File: src/rtl/wb_drain.sv
// Write-back buffer drain: walks the buffer in order and sends each valid line to memory as a beat burst.
// Optional WB_TIMEOUT_EN: bounded mem_done wait with sticky err and replay of the latched line.
module wb_drain #(
  parameter int unsigned DEPTH          = 4,
  parameter int unsigned PTR_W          = 2,
  parameter int unsigned BEAT_W         = 32,
  parameter int unsigned BEATS          = 8,
  parameter int unsigned TIMEOUT_CYCLES = 64
) (
  input  logic              clock,
  input  logic              reset,
  input  logic              ent_valid,
  input  logic [26:0]       ent_addr,
  input  logic [255:0]      ent_data,
  output logic [PTR_W-1:0]  rd_ptr,
  output logic              ent_clr,
  output logic              mem_req,
  output logic [31:0]       mem_addr,
  output logic [BEAT_W-1:0] mem_wdata,
  output logic              mem_last,
  input  logic              mem_ready,
  input  logic              mem_done,
  output logic              busy,
  output logic              err
);

  localparam int unsigned CNT_W = (BEATS > 1) ? $clog2(BEATS) : 1;
  localparam logic [CNT_W-1:0] LAST_BEAT = CNT_W'(BEATS - 1);
  localparam logic [PTR_W-1:0] LAST_PTR  = PTR_W'(DEPTH - 1);

  if (DEPTH != (1 << PTR_W) || BEAT_W * BEATS != 256 || TIMEOUT_CYCLES == 0) begin : g_bad_params
    $error("wb_drain: inconsistent parameters");
  end

  typedef enum logic [1:0] {IDLE, SEND, WAIT, CLR} state_t;

  state_t           state;
  logic [CNT_W-1:0] beat;
  logic [CNT_W-1:0] nxt_beat;
  logic [26:0]      line_addr;
  logic [255:0]     line_data;

  assign nxt_beat = beat + 1'b1;

  function automatic logic [31:0] beat_addr(input logic [26:0] a, input logic [CNT_W-1:0] b);
    return {a, 5'b0} + (32'(b) << 2);
  endfunction

  function automatic logic [BEAT_W-1:0] beat_data(input logic [255:0] d, input logic [CNT_W-1:0] b);
    return d[32'(b) * BEAT_W +: BEAT_W];
  endfunction

`ifdef WB_TIMEOUT_EN
  localparam int unsigned TMO_W = (TIMEOUT_CYCLES > 1) ? $clog2(TIMEOUT_CYCLES) : 1;
  localparam logic [TMO_W-1:0] TMO_LAST = TMO_W'(TIMEOUT_CYCLES - 1);
  logic [TMO_W-1:0] tmo_cnt;
`else
  assign err = 1'b0;
`endif

  always_ff @(posedge clock or negedge reset) begin
    if (!reset) begin
      state     <= IDLE;
      rd_ptr    <= '0;
      beat      <= '0;
      ent_clr   <= 1'b0;
      mem_req   <= 1'b0;
      mem_last  <= 1'b0;
      mem_addr  <= '0;
      mem_wdata <= '0;
      busy      <= 1'b0;
      line_addr <= '0;
      line_data <= '0;
`ifdef WB_TIMEOUT_EN
      tmo_cnt   <= '0;
      err       <= 1'b0;
`endif
    end else begin
      ent_clr <= 1'b0;
      case (state)
        IDLE: begin
          // Beat 0 outputs come straight from the entry since the line register loads on this same edge.
          if (ent_valid) begin
            line_addr <= ent_addr;
            line_data <= ent_data;
            beat      <= '0;
            mem_req   <= 1'b1;
            mem_addr  <= beat_addr(ent_addr, '0);
            mem_wdata <= beat_data(ent_data, '0);
            mem_last  <= (LAST_BEAT == '0);
            busy      <= 1'b1;
            state     <= SEND;
          end
        end
        SEND: begin
          if (mem_ready) begin
            beat <= nxt_beat;
            if (beat == LAST_BEAT) begin
              mem_req  <= 1'b0;
              mem_last <= 1'b0;
              state    <= WAIT;
`ifdef WB_TIMEOUT_EN
              tmo_cnt  <= '0;
`endif
            end else begin
              mem_addr  <= beat_addr(line_addr, nxt_beat);
              mem_wdata <= beat_data(line_data, nxt_beat);
              mem_last  <= (nxt_beat == LAST_BEAT);
            end
          end
        end
        WAIT: begin
          if (mem_done) begin
            ent_clr <= 1'b1;
            state   <= CLR;
          end
`ifdef WB_TIMEOUT_EN
          else if (tmo_cnt == TMO_LAST) begin
            err       <= 1'b1;
            beat      <= '0;
            mem_req   <= 1'b1;
            mem_addr  <= beat_addr(line_addr, '0);
            mem_wdata <= beat_data(line_data, '0);
            mem_last  <= (LAST_BEAT == '0);
            state     <= SEND;
          end else begin
            tmo_cnt <= tmo_cnt + 1'b1;
          end
`endif
        end
        CLR: begin
          rd_ptr <= (rd_ptr == LAST_PTR) ? '0 : rd_ptr + 1'b1;
          busy   <= 1'b0;
          state  <= IDLE;
        end
        default: state <= IDLE;
      endcase
    end
  end

endmodule
File: config.mk
export PLATFORM = asap7
export DESIGN_NAME = wb_drain
export DESIGN_NICKNAME = d
export VERILOG_FILES = /design/src/rtl/wb_drain.sv
export SDC_FILE = /design/constraint.sdc
export NUM_CORES = 1
export LEC_CHECK = 0
export BUFFER_PORTS_ARGS = -buffer_cell BUFx2_ASAP7_75t_R
export CAP_MARGIN = 30
export CORE_MARGIN = 1.2
export CORE_UTILIZATION = 57
export CORNER = WC
export DETAILED_ROUTE_END_ITERATION = 10
export GPL_ROUTABILITY_DRIVEN = 0
export PLACE_DENSITY = 0.82
export SLEW_MARGIN = 10
export SYNTH_ARGS = -nofsm -noshare
export SYNTH_HDL_FRONTEND = slang
export SYNTH_SLANG_ARGS = --single-unit
export TNS_END_PERCENT = 20
File: constraint.sdc
# times in ps, capacitances in fF
create_clock -name clock -period 510 [get_ports clock]
set_input_delay 51 -clock clock [delete_from_list [all_inputs] [get_ports clock]]
set_output_delay 51 -clock clock [all_outputs]
set_load 5 [all_outputs]
==> impl_results.md, run 1 <==
* Fin crit share at between 90% and 100%
* Worst r2r path cells at 7
* M2 wire length at 2169 µm
* Sequential area share after synthesis at approximately half
* CP endpoint kind: flip-flop
* Area grow syn2layout at 33.76%
* Clock Tree Root: BUFx8
* Largest net degree at the start of global routing at 70
* HP Start: ent_data[243]
* Avg Cell Area, Syn at 0.1453 µm²
* # nets final at about 3300
* Seq. cell area at about 130 µm²
* Share of post-route cells with drive strength above 1 at between 40% and 50%
* Warnings from Yosys at 1
* Full die area at around 570 µm²
* Die height at approximately 24 µm
* Residual DRC count at 0
* Max-slew headroom at about a third
* TritonCTS Sinks at about 360
* Top_reg_cell synth: DFFASRHQNx1
* Max clock buf depth at 3
* Area occupied by multi-input gates at roughly 100 µm²
* RSZ-0062 raised after global routing: false
* Final ANT Viol Nets at 0
* Max-cap check violation count at 0
* Yosys top cell area share at approximately half
* CP max stage delay at between 100 and 150 ps
* # port buffers at between 300 and 400
* Reg-to-reg startpoint: beat[1]$_DFFE_PN0P_
* Slew @ Worst Pin at 213.4 ps
* M3 WL at about 3400 µm
* TritonCTS clock tree: done
* Synth Register Bits at 356
* Final hold viol count at 0
* Syn Std Cell Area at about 260 µm²
* Most common cell in the netlist: DFFASRHQNx1
* Final cell utilization of the core at between 70 and 80%
* Critical path peak fanout at 30
* Top-level I/O count at 359
* Num rows at slightly below 80
* Clock insertion delay at the later pin of the skew report at ~130 ps
* Worst hold path endpoint: line_data[243]$_DFFE_PN0P_
* Clk_skew at between 10 and 15 ps
* Slew Limit Fails at 0
* Initial Util at 58.18%
* Library cells used by synthesis at 35
* H-tree Lvls at 1
* Setup TNS at 0 ps
* CP Cell Sequence: BUFx6f, BUFx6f, NAND2x1, OA211x2, OA21x2, OR4x1, OA21x2
* Reg2reg end: mem_wdata[26]$_DFFE_PN0P_
* Tot GR Track Use at 14.45%
* Minimum clock period at 502.2 ps
* Crit-path slowest cell: DFFASRHQNx1
* Ranking of synthesized cells by area: DFFASRHQNx1, AO21x1, OA211x2
* Worst setup path class: reg -> reg
* FMAX at roughly 2000 MHz
* Startpoint Class: flip-flop
* Final wirelength at between 7000 and 8000 µm
* Routed len/inst at ~2.2 µm
* CP top delay family: flip-flops
* DR iter-0 viols at ~660
* Crit path required time at around 620 ps
* Clk slew on worst S/H paths at approximately 24 ps
* Ant. Diodes at 0
* FFs w/ async S/R, synth at 100.0%
* DR vias at 22156
* Core area at between 400 and 500 µm²
* Fillers at 1890
* R2R setup slack at roughly 7.8 ps
* Die X at ~24 µm
* Worst Path Arrival at around 620 ps
* Hold crit path type: in -> reg
* Area leader, netlist: DFFASRHQNx1
* DP Wirelength at about 4500 µm
* Setup violations, final at 0
* Vias in the first global route at roughly 20000
* Total gr overflow at 0
* Static leakage at between 3000 and 4000 nW
* PwrDens at approximately 10000 nW/µm²
* Min setup slack post-route at 7.780 ps
* Crit path buf inv count at 2
* Vias per cell at around 6.9
* CTS buffer count at 21
* Setup WS pre-CTS at roughly 9.5 ps
* Hold Path Depth at 4
* Outcome: finished clean
* Cell Count, Final, Fillers Out at around 3200
* First-pass GRT wire length at ~11000 µm
* Most frequent cells after synthesis: DFFASRHQNx1, AO21x1, INVx1
* Max VDD drop at a little under 0.007 V
* First drt pass iteration count at 6
* Placed insts at roughly 2600
* M4 WL at about 1200 µm
* Gate Count Post-Synth at between 1500 and 2000
-- worst register-to-register path, stage by stage, from the launching register on --
cell         delay, ps
DFFASRHQNx1        133
BUFx6f              68
BUFx6f              71
NAND2x1             35
OA211x2             57
OA21x2              39
OR4x1               59
OA21x2              29
-- repair_timing --
item,in CTS,in global routing
hold endpoints to repair,383,53
endpoints found under the setup margin,0,40
hold buffers,513,53
setup buffers,0,2
-- power by group --
| part | switching [mW] | internal, mW | total [mW] | leakage (nW) |
|---|---|---|---|---|
| sequential | 0.196 | 1.11 | 1.30 | 835 |
| clock | 0.225 | 0.254 | 0.479 | 174 |
| combinational | 0.850 | 0.863 | 1.72 | 2420 |
-- area by class of cell --
class	instances	area share (%)
Clock inverter	6	0.1456
Tie cell	359	4.480
Sequential cell	356	38.50
Inverter	201	2.533
Clock buffer	30	2.221
Timing Repair Buffer	979	20.92
Multi-Input combinational cell	1104	29.90
Tap cell	156	1.298
-- registers in the layout, indices dropped and copies added (netlist names) --
name / flops
mem_addr: 30
busy: 1
beat: 3
line_data: 256
mem_wdata: 32
state: 2
ent_clr: 1
line_addr: 27
rd_ptr: 2
mem_last: 1
mem_req: 1
-- metrics by stage --
stage | hold WS (ps) | power, mW | area [µm²]
after detailed placement | 83.33 | 2.909 | 300.7
after CTS | 0.0007355 | 3.459 | 346.5
after floorplan | 22.75 | 2.690 | 277.6
after global routing | -1.405 | 3.601 | 350.5
final | 3.570 | 3.497 | 350.5
after global placement | 81.63 | 2.885 | 300.7
-- cells in the final DEF, fill, tap and decap left out, types with 5 or more instances in the layout --
cell type | Yosys | layout
BUFx3 | 8 | 12
NAND2x1 | 157 | 157
AND3x1 | 8 | 7
OA21x2 | 95 | 95
BUFx16f | 0 | 18
OAI21x1 | 5 | 5
NOR2x1 | 155 | 155
OR4x1 | 31 | 31
TIEHIx1 | 1 | 356
AND2x2 | 162 | 162
BUFx6f | 11 | 13
AO21x1 | 292 | 292
BUFx5 | 0 | 14
BUFx2 | 107 | 940
DFFASRHQNx1 | 356 | 356
BUFx8 | 0 | 8
AOI21x1 | 28 | 28
INVx1 | 199 | 199
OA211x2 | 153 | 153
-- worst max-delay path by stage --
stage / start / endpoint / slack [ps] / cells after the start
3_3_place_gp: beat[0]$_DFFE_PN0P_ / mem_wdata[31]$_DFFE_PN0P_ / 9 / 5
5_1_grt: beat[1]$_DFFE_PN0P_ / mem_wdata[12]$_DFFE_PN0P_ / 0.8 / 7
2_1_floorplan: state[0]$_DFFE_PN0P_ / mem_wdata[0]$_DFFE_PN0P_ / 84 / 6
3_5_place_dp: beat[0]$_DFFE_PN0P_ / mem_wdata[31]$_DFFE_PN0P_ / 9 / 5
4_1_cts: beat[0]$_DFFE_PN0P_ / mem_wdata[31]$_DFFE_PN0P_ / 6 / 5
6_report: beat[1]$_DFFE_PN0P_ / mem_wdata[26]$_DFFE_PN0P_ / 8 / 7
-- metal layers --
metal	share of wire (%)	vias to the layer above	global-route usage [%]
M1	-	7977	-
M2	31	11717	34.40
M3	48	2185	28.67
M4	17	277	4.435
M5	4.9	0	3.897
M6	0	0	0
M7	0	-	0
-- logic make-up after synthesis --
group / after synthesis / share of synthesized area [%]
AOI/OAI and AO/OA: 579 / 22.02
xor gates and xnor gates: 3 / 0.1836
buffers and inverters: 341 / 8.469
DFF: 356 / 51.50
other: 2 / 0.03339
and+or+nand+nor: 522 / 17.79
Note: power is estimated with default switching activity, not from simulation.
==> run 2, diff against run 1 <==
--- a/config.mk
+++ b/config.mk
@@ -5,14 +5,15 @@
 export SDC_FILE = /design/constraint.sdc
 export NUM_CORES = 1
 export LEC_CHECK = 0
+export ABC_AREA = 1
 export BUFFER_PORTS_ARGS = -buffer_cell BUFx2_ASAP7_75t_R
 export CAP_MARGIN = 30
 export CORE_MARGIN = 1.2
-export CORE_UTILIZATION = 57
+export CORE_UTILIZATION = 58
 export CORNER = WC
 export DETAILED_ROUTE_END_ITERATION = 10
 export GPL_ROUTABILITY_DRIVEN = 0
-export PLACE_DENSITY = 0.82
+export PLACE_DENSITY = 0.83
 export SLEW_MARGIN = 10
 export SYNTH_ARGS = -nofsm -noshare
 export SYNTH_HDL_FRONTEND = slang
==> run 2 against run 1 <==
Combinational power rose by 24%. Die area rose by 2.8%. Routed wire length rose by 18%. First-iteration DRC count fell by 10%. Via count rose by 7.0%. Largest power group unchanged. Worst hold slack got worse by 2.5 ps. Flip-flop and latch count did not move.
==> impl_results.md, run 2 <==
* Final cell utilization of the core at 79.83%
* DR vias at between 20000 and 25000
* GRT busiest layer: M2
* Largest register by flop count: line_data
* Area grow syn2layout at 36.11%
* Setup Fix Bufs, Post-CTS at 0
* Top_reg_cell synth: DFFASRHQNx1
* Final hold viol count at 0
* R2R setup slack at around 15 ps
* DR iter-0 viols at roughly 590
* TritonCTS clock tree: done
* Hold crit path type: in -> reg
* Sequential area share after synthesis at between 40 and 50%
* CTS buffer count at 21
* Top Registers: line_data: 256 flops, mem_wdata: 32 flops, mem_addr: 30 flops
* Fillers at roughly 1800
* Initial Util at between 50% and 60%
* Most frequent CP cell: BUFx2
* Synth Register Bits at between 300 and 400
* Worst Path Arrival at 615 ps
* Final wirelength at ~8400 µm
* M3 Use GR at a little over a third
* DP Wirelength at roughly 5200 µm
* Crit-path slowest cell: DFFASRHQNx1
* PwrDens at approximately 11000 nW/µm²
* Max reg flops at 256
* Most frequent cells after synthesis: NOR2x1, DFFASRHQNx1, AO21x1
* Critical path peak fanout at 56
* TritonCTS Sinks at approximately 360
* Top-level I/O count at ~360
* Library cells used by synthesis at 29
* Power Total at 4.009 mW
* Clk_skew at around 14 ps
* Commonest non-fill, non-tap cell in the layout: BUFx2
* Largest net degree at the start of global routing at slightly above 70
* Ranking of synthesized cells by area: DFFASRHQNx1, NOR2x1, AO21x1
* CP top delay family: buffers and inverters
* Max-cap check violation count at 0
* Crit path buf inv count at 4
* RSZ-0062 raised after global routing: false
* Gate Count Post-Synth at 1880
* Yosys top cell area share at between 40% and 50%
* Startpoint Class: flip-flop
* Slew Limit Fails at 0
* Slew @ Worst Pin at between 200 and 250 ps
* First drt pass iteration count at 4
* Worst setup path class: reg -> reg
* Num rows at 80
* CP max stage delay at roughly 120 ps
* Max VDD drop at around 0.0084 V
* # port buffers at between 300 and 400
* Full die area at 584.4 µm²
* Placed insts at 2688
* Setup violations, final at 0
* FMAX at just over 2000 MHz
* Share of post-route cells with drive strength above 1 at roughly 36%
* Vias per cell at ~7.0
* M4 track utilization from global routing at under 10%
* Area leader, netlist: DFFASRHQNx1
* Minimum clock period at between 400 and 500 ps
* Max-slew headroom at 28.91%
* Most common cell in the netlist: NOR2x1
* Total gr overflow at 0
* Routed len/inst at around 2.5 µm
* H-tree Lvls at 1
* Final ANT Viol Nets at 0
* CP endpoint kind: flip-flop
* CP Cell Sequence: BUFx2, AND3x2, BUFx6f, BUFx10, NOR2x1, AO21x1, BUFx2
* Clk slew on worst S/H paths at between 20 and 25 ps
* Outcome: finished clean
* Warnings from Yosys at 1
* Most frequent cells in the layout: BUFx2, NOR2x1, DFFASRHQNx1, TIEHIx1, AO21x1
* # nets final at between 3000 and 4000
* Crit path required time at about 630 ps
* Clock insertion delay at the later pin of the skew report at 133 ps
* Avg Cell Area, Syn at around 0.15 µm²
* Max clock buf depth at 3
* Clock Tree Root: BUFx8
* Core area at between 400 and 500 µm²
* M2 Use GR at between 30 and 40%
* Syn Std Cell Area at roughly 270 µm²
* Residual DRC count at 0
* Tot GR Track Use at 16.27%
* Ant. Diodes at 0
* Cell Count, Final, Fillers Out at ~3400
* First-pass GRT wire length at ~12000 µm
* Die X at roughly 24 µm
* Static leakage at between 3000 and 4000 nW
* FFs w/ async S/R, synth at 100.0%
* Fin crit share at a little over nine tenths
* Vias in the first global route at 21792
* Die height at roughly 24 µm
[run 2: cell type report]
type | count | area [µm²] | area share, %
well taps | 160 | 4.666 | 1.246
clock inverters | 5 | 0.4228 | 0.1130
multi-input cells | 1250 | 123.7 | 33.06
inverters | 135 | 6.080 | 1.624
tie cells | 359 | 15.70 | 4.195
clock buffers | 32 | 8.092 | 2.162
repair buffers | 1071 | 80.66 | 21.55
flip-flops and latches | 356 | 135.0 | 36.05
[run 2: worst reg2reg max path, stage delays in order (launching register included)]
cell and delay, ps:
DFFASRHQNx1 121, BUFx2 54, AND3x2 64, BUFx6f 49, BUFx10 65, NOR2x1 63
AO21x1 39, BUFx2 30
[run 2: logic make-up after synthesis]
kind of cell	after synthesis	synth area share, %
buf+inv	272	5.906
flops	356	49.07
compound gates	586	22.09
other cells	2	0.03181
simple gates	660	22.67
xor+xnor	4	0.2333
[run 2: layer usage]
layer / share of wire [%] / vias up / wire length, µm
M4: 15 / 314 / 1281
M5: 5.0 / 0 / 417
M2: 28 / 12569 / 2329
M7: 0 / - / 0
M1: - / 8350 / -
M3: 52 / 2470 / 4335
M6: 0 / 0 / 0
[run 2: worst paths after layout]
path / end / from / cells after the start
worst max register to register: line_data[55]$_DFFE_PN0P_ / state[1]$_DFFE_PN0P_ / 7
worst max-delay path: line_data[55]$_DFFE_PN0P_ / state[1]$_DFFE_PN0P_ / 7
worst min register to register: mem_wdata[29]$_DFFE_PN0P_ / mem_wdata[29]$_DFFE_PN0P_ / 3
max in group asynchronous: line_data[197]$_DFFE_PN0P_ / reset / 4
worst min-delay path: line_data[182]$_DFFE_PN0P_ / ent_data[182] / 4
min in group asynchronous: mem_addr[2]$_DFFE_PN0P_ / reset / 4
[run 2: report_power, final]
| group | internal (mW) | switching [mW] | total (mW) |
|---|---|---|---|
| Combinational | 0.864 | 1.27 | 2.14 |
| Sequential | 1.12 | 0.256 | 1.38 |
| Clock | 0.262 | 0.231 | 0.493 |
| Total | 2.25 | 1.76 | 4.01 |
[run 2: stage by stage]
step                      area [µm²]  setup WS (ps)  TNS (ps)  hold slack (ps)
final                          374.3          14.60         0            1.063
after global routing           374.3          6.316         0           -1.949
after CTS                      367.2          10.82         0           -46.16
after detailed placement       318.7         -6.068    -6.068            80.18
after global placement         318.7          2.899         0            76.82
after floorplan                290.6          84.59         0            22.75
[run 2: repair_timing]
action                                  in CTS  in global routing
gates cloned                                 0                  0
endpoints found under the setup margin       5                 14
hold buffers                               547                 96
endpoints found under the hold margin      402                 83
==> run 3, diff against run 2 <==
--- a/config.mk
+++ b/config.mk
@@ -5,15 +5,16 @@
 export SDC_FILE = /design/constraint.sdc
 export NUM_CORES = 1
 export LEC_CHECK = 0
-export ABC_AREA = 1
+export ABC_AREA = 0
 export BUFFER_PORTS_ARGS = -buffer_cell BUFx2_ASAP7_75t_R
 export CAP_MARGIN = 30
 export CORE_MARGIN = 1.2
-export CORE_UTILIZATION = 58
+export CORE_UTILIZATION = 57
 export CORNER = WC
 export DETAILED_ROUTE_END_ITERATION = 10
 export GPL_ROUTABILITY_DRIVEN = 0
-export PLACE_DENSITY = 0.83
+export PLACE_DENSITY = 0.82
+export RECOVER_POWER = 50
 export SLEW_MARGIN = 10
 export SYNTH_ARGS = -nofsm -noshare
 export SYNTH_HDL_FRONTEND = slang
==> run 3 against run 2 <==
Sequential share of layout area increased by 2.5 points. Critical path type unchanged. Combinational power decreased by 20%. Clock power decreased by 3%. The run now ends with slew limit unresolved. Largest cell class unchanged.
==> impl_results.md, run 3 (synthesis results as in run 1) <==
* Share of post-route cells with drive strength above 1 at a little under half
* Final cell utilization of the core at 77.72%
* Final wirelength at between 7000 and 8000 µm
* Worst r2r path cells at 7
* Max-slew headroom at -57.72%
* Minimum clock period at approximately 500 ps
* DR iter-0 viols at ~660
* Clock network fraction of design power at between 10% and 20%
* Clk slew on worst S/H paths at 25 ps
* Worst path depth at 7
* Hold crit path type: in -> reg
* Routed len/inst at roughly 2.2 µm
* # port buffers at ~360
* Initial Util at 58.18%
* Power share of the combinational group at between 40% and 50%
* Startpoint Class: flip-flop
* Full die area at around 570 µm²
* Tot GR Track Use at between 10% and 20%
* Failing checks: slew limit
* RSZ-0062 raised after global routing: false
* CP top delay family: flip-flops
* CTS buffer count at 21
* # nets final at around 3300
* TritonCTS Sinks at about 360
* CP Cell Sequence: BUFx6f, BUFx6f, NAND2x1, OA211x2, OA21x2, OR4x1, OA21x2
* FMAX at approximately 2000 MHz
* Setup TNS at 0 ps
* Worst setup path class: reg -> reg
* Critical path peak fanout at 30
* Area grow syn2layout at 33.57%
* CP endpoint kind: flip-flop
* HP Start: ent_data[37]
* Max-cap check violation count at 0
* Die height at roughly 24 µm
* Power Total at between 3 and 4 mW
* Final ANT Viol Nets at 0
* Top-level I/O count at about 360
* Max VDD drop at slightly below 0.007 V
* Largest register by flop count: line_data
* Residual DRC count at 0
* Max clock buf depth at 3
* Crit path buf inv count at 2
* Setup violations, final at 0
* Total gr overflow at 0
* Reg-to-reg startpoint: beat[1]$_DFFE_PN0P_
* Vias per cell at about 6.9
* Core area at 450.3 µm²
* Crit-path slowest cell: DFFASRHQNx1
* PwrDens at 9991 nW/µm²
* CP max stage delay at around 130 ps
* Top Registers: line_data: 256 flops, mem_wdata: 32 flops, mem_addr: 30 flops
* Sequential fraction of design power at a little under two fifths
* NetSw at 1.271 mW
* Fin crit share at slightly below 100%
* Static leakage at ~3400 nW
* Worst Path Arrival at just over 600 ps
* Outcome: finished, violations left
* Clk_skew at 13.85 ps
* Die X at 23.84 µm
* Num rows at 78
* H-tree Lvls at 1
* Commonest non-fill, non-tap cell in the layout: BUFx2
* DR vias at approximately 22000
* Internal power at 2.222 mW
* Clock insertion delay at the later pin of the skew report at about 130 ps
* Slew Limit Fails at around 170
* Largest net degree at the start of global routing at 70
* Hold Path Depth at 4
* Worst setup startpoint: beat[1]$_DFFE_PN0P_
* Crit path required time at about 620 ps
* Slew @ Worst Pin at roughly 500 ps
* Final hold viol count at 0
* Hold_ws at a little over 3 ps
* DP Wirelength at 4533 µm
* Clock Tree Root: BUFx8
* Most frequent cells in the layout: BUFx2, DFFASRHQNx1, TIEHIx1
* Ant. Diodes at 0
* Switching Fraction at 36.35%
* Max reg flops at 256
* TritonCTS clock tree: done
* First drt pass iteration count at 4
* Vias in the first global route at a little over 20000
* First-pass GRT wire length at roughly 11000 µm
==> run 3: cell count changes in the layout (fill, tap and decap cells not counted), moves of 23 or more <==
cell / change
AND2x2: +127
AO21x1: -23
AOI21x1: -102
AOI22x1: -26
OA211x2: +153
BUFx2: -79
OA21x2: +94
NOR2x1: -322
OAI22x1: -26
OR4x1: +31
NOR3x1: -55
OAI21x1: -81
NAND2x1: +76
INVx1: +70
==> run 3: worst reg2reg max path, stage by stage, from the launching register on <==
cell and delay, ps:
DFFASRHQNx1 133, BUFx6f 68, BUFx6f 71, NAND2x1 32, OA211x2 57, OA21x2 39, OR4x1 59, OA21x2 29
==> run 3: timing repair <==
| item | in CTS | in global routing |
|---|---|---|
| setup endpoints to repair | 0 | 40 |
| hold endpoints to repair | 383 | 53 |
| setup buffers | 0 | 2 |
| hold buffers | 513 | 53 |
==> run 3: metal layers <==
metal / up-vias / global-route usage, % / wire, µm
M7: - / 0 / 0
M6: 0 / 0 / 0
M5: 0 / 3.897 / 344
M4: 273 / 4.435 / 1200
M3: 2175 / 28.67 / 3382
M2: 11687 / 34.40 / 2158
M1: 7977 / - / -
==> run 3: worst paths after layout <==
check                                              to  slack (ps)
max                         mem_wdata[26]$_DFFE_PN0P_           9
min                         line_data[37]$_DFFE_PN0P_           3
max reg2reg                 mem_wdata[26]$_DFFE_PN0P_           9
min reg2reg                  mem_addr[15]$_DFFE_PN0P_          84
max in group asynchronous  line_data[204]$_DFFE_PN0P_         228
min in group asynchronous   line_data[23]$_DFFE_PN0P_          49
==> run 3: metrics by stage <==
step	setup slack [ps]	instances	cell area [µm²]
3_3_place_gp	9.066	2587	300.7
5_1_grt	0.7947	3191	350.0
4_1_cts	5.603	3136	346.5
6_report	8.774	3191	350.0
3_5_place_dp	9.492	2587	300.7
2_1_floorplan	83.81	2160	277.6
==> run 3: area by class of cell <==
cell class	count	area, µm²
multi-input cells	1104	104.8
well taps	156	4.549
clock buffers	30	7.786
inverters	201	8.879
fillers	1903	100.4
flip-flops and latches	356	135.0
repair buffers	979	72.81
clock inverters	6	0.5103
tie cells	359	15.70
==> run 3: power by group through the flow <==
stage          registers, mW  clock network (mW)  logic (mW)
2_1_floorplan           1.28                   0        1.41
3_3_place_gp            1.30                   0        1.58
3_5_place_dp            1.31                   0        1.60
4_1_cts                 1.30               0.479        1.68
5_1_grt                 1.32               0.497        1.79
6_report                1.30               0.479        1.72
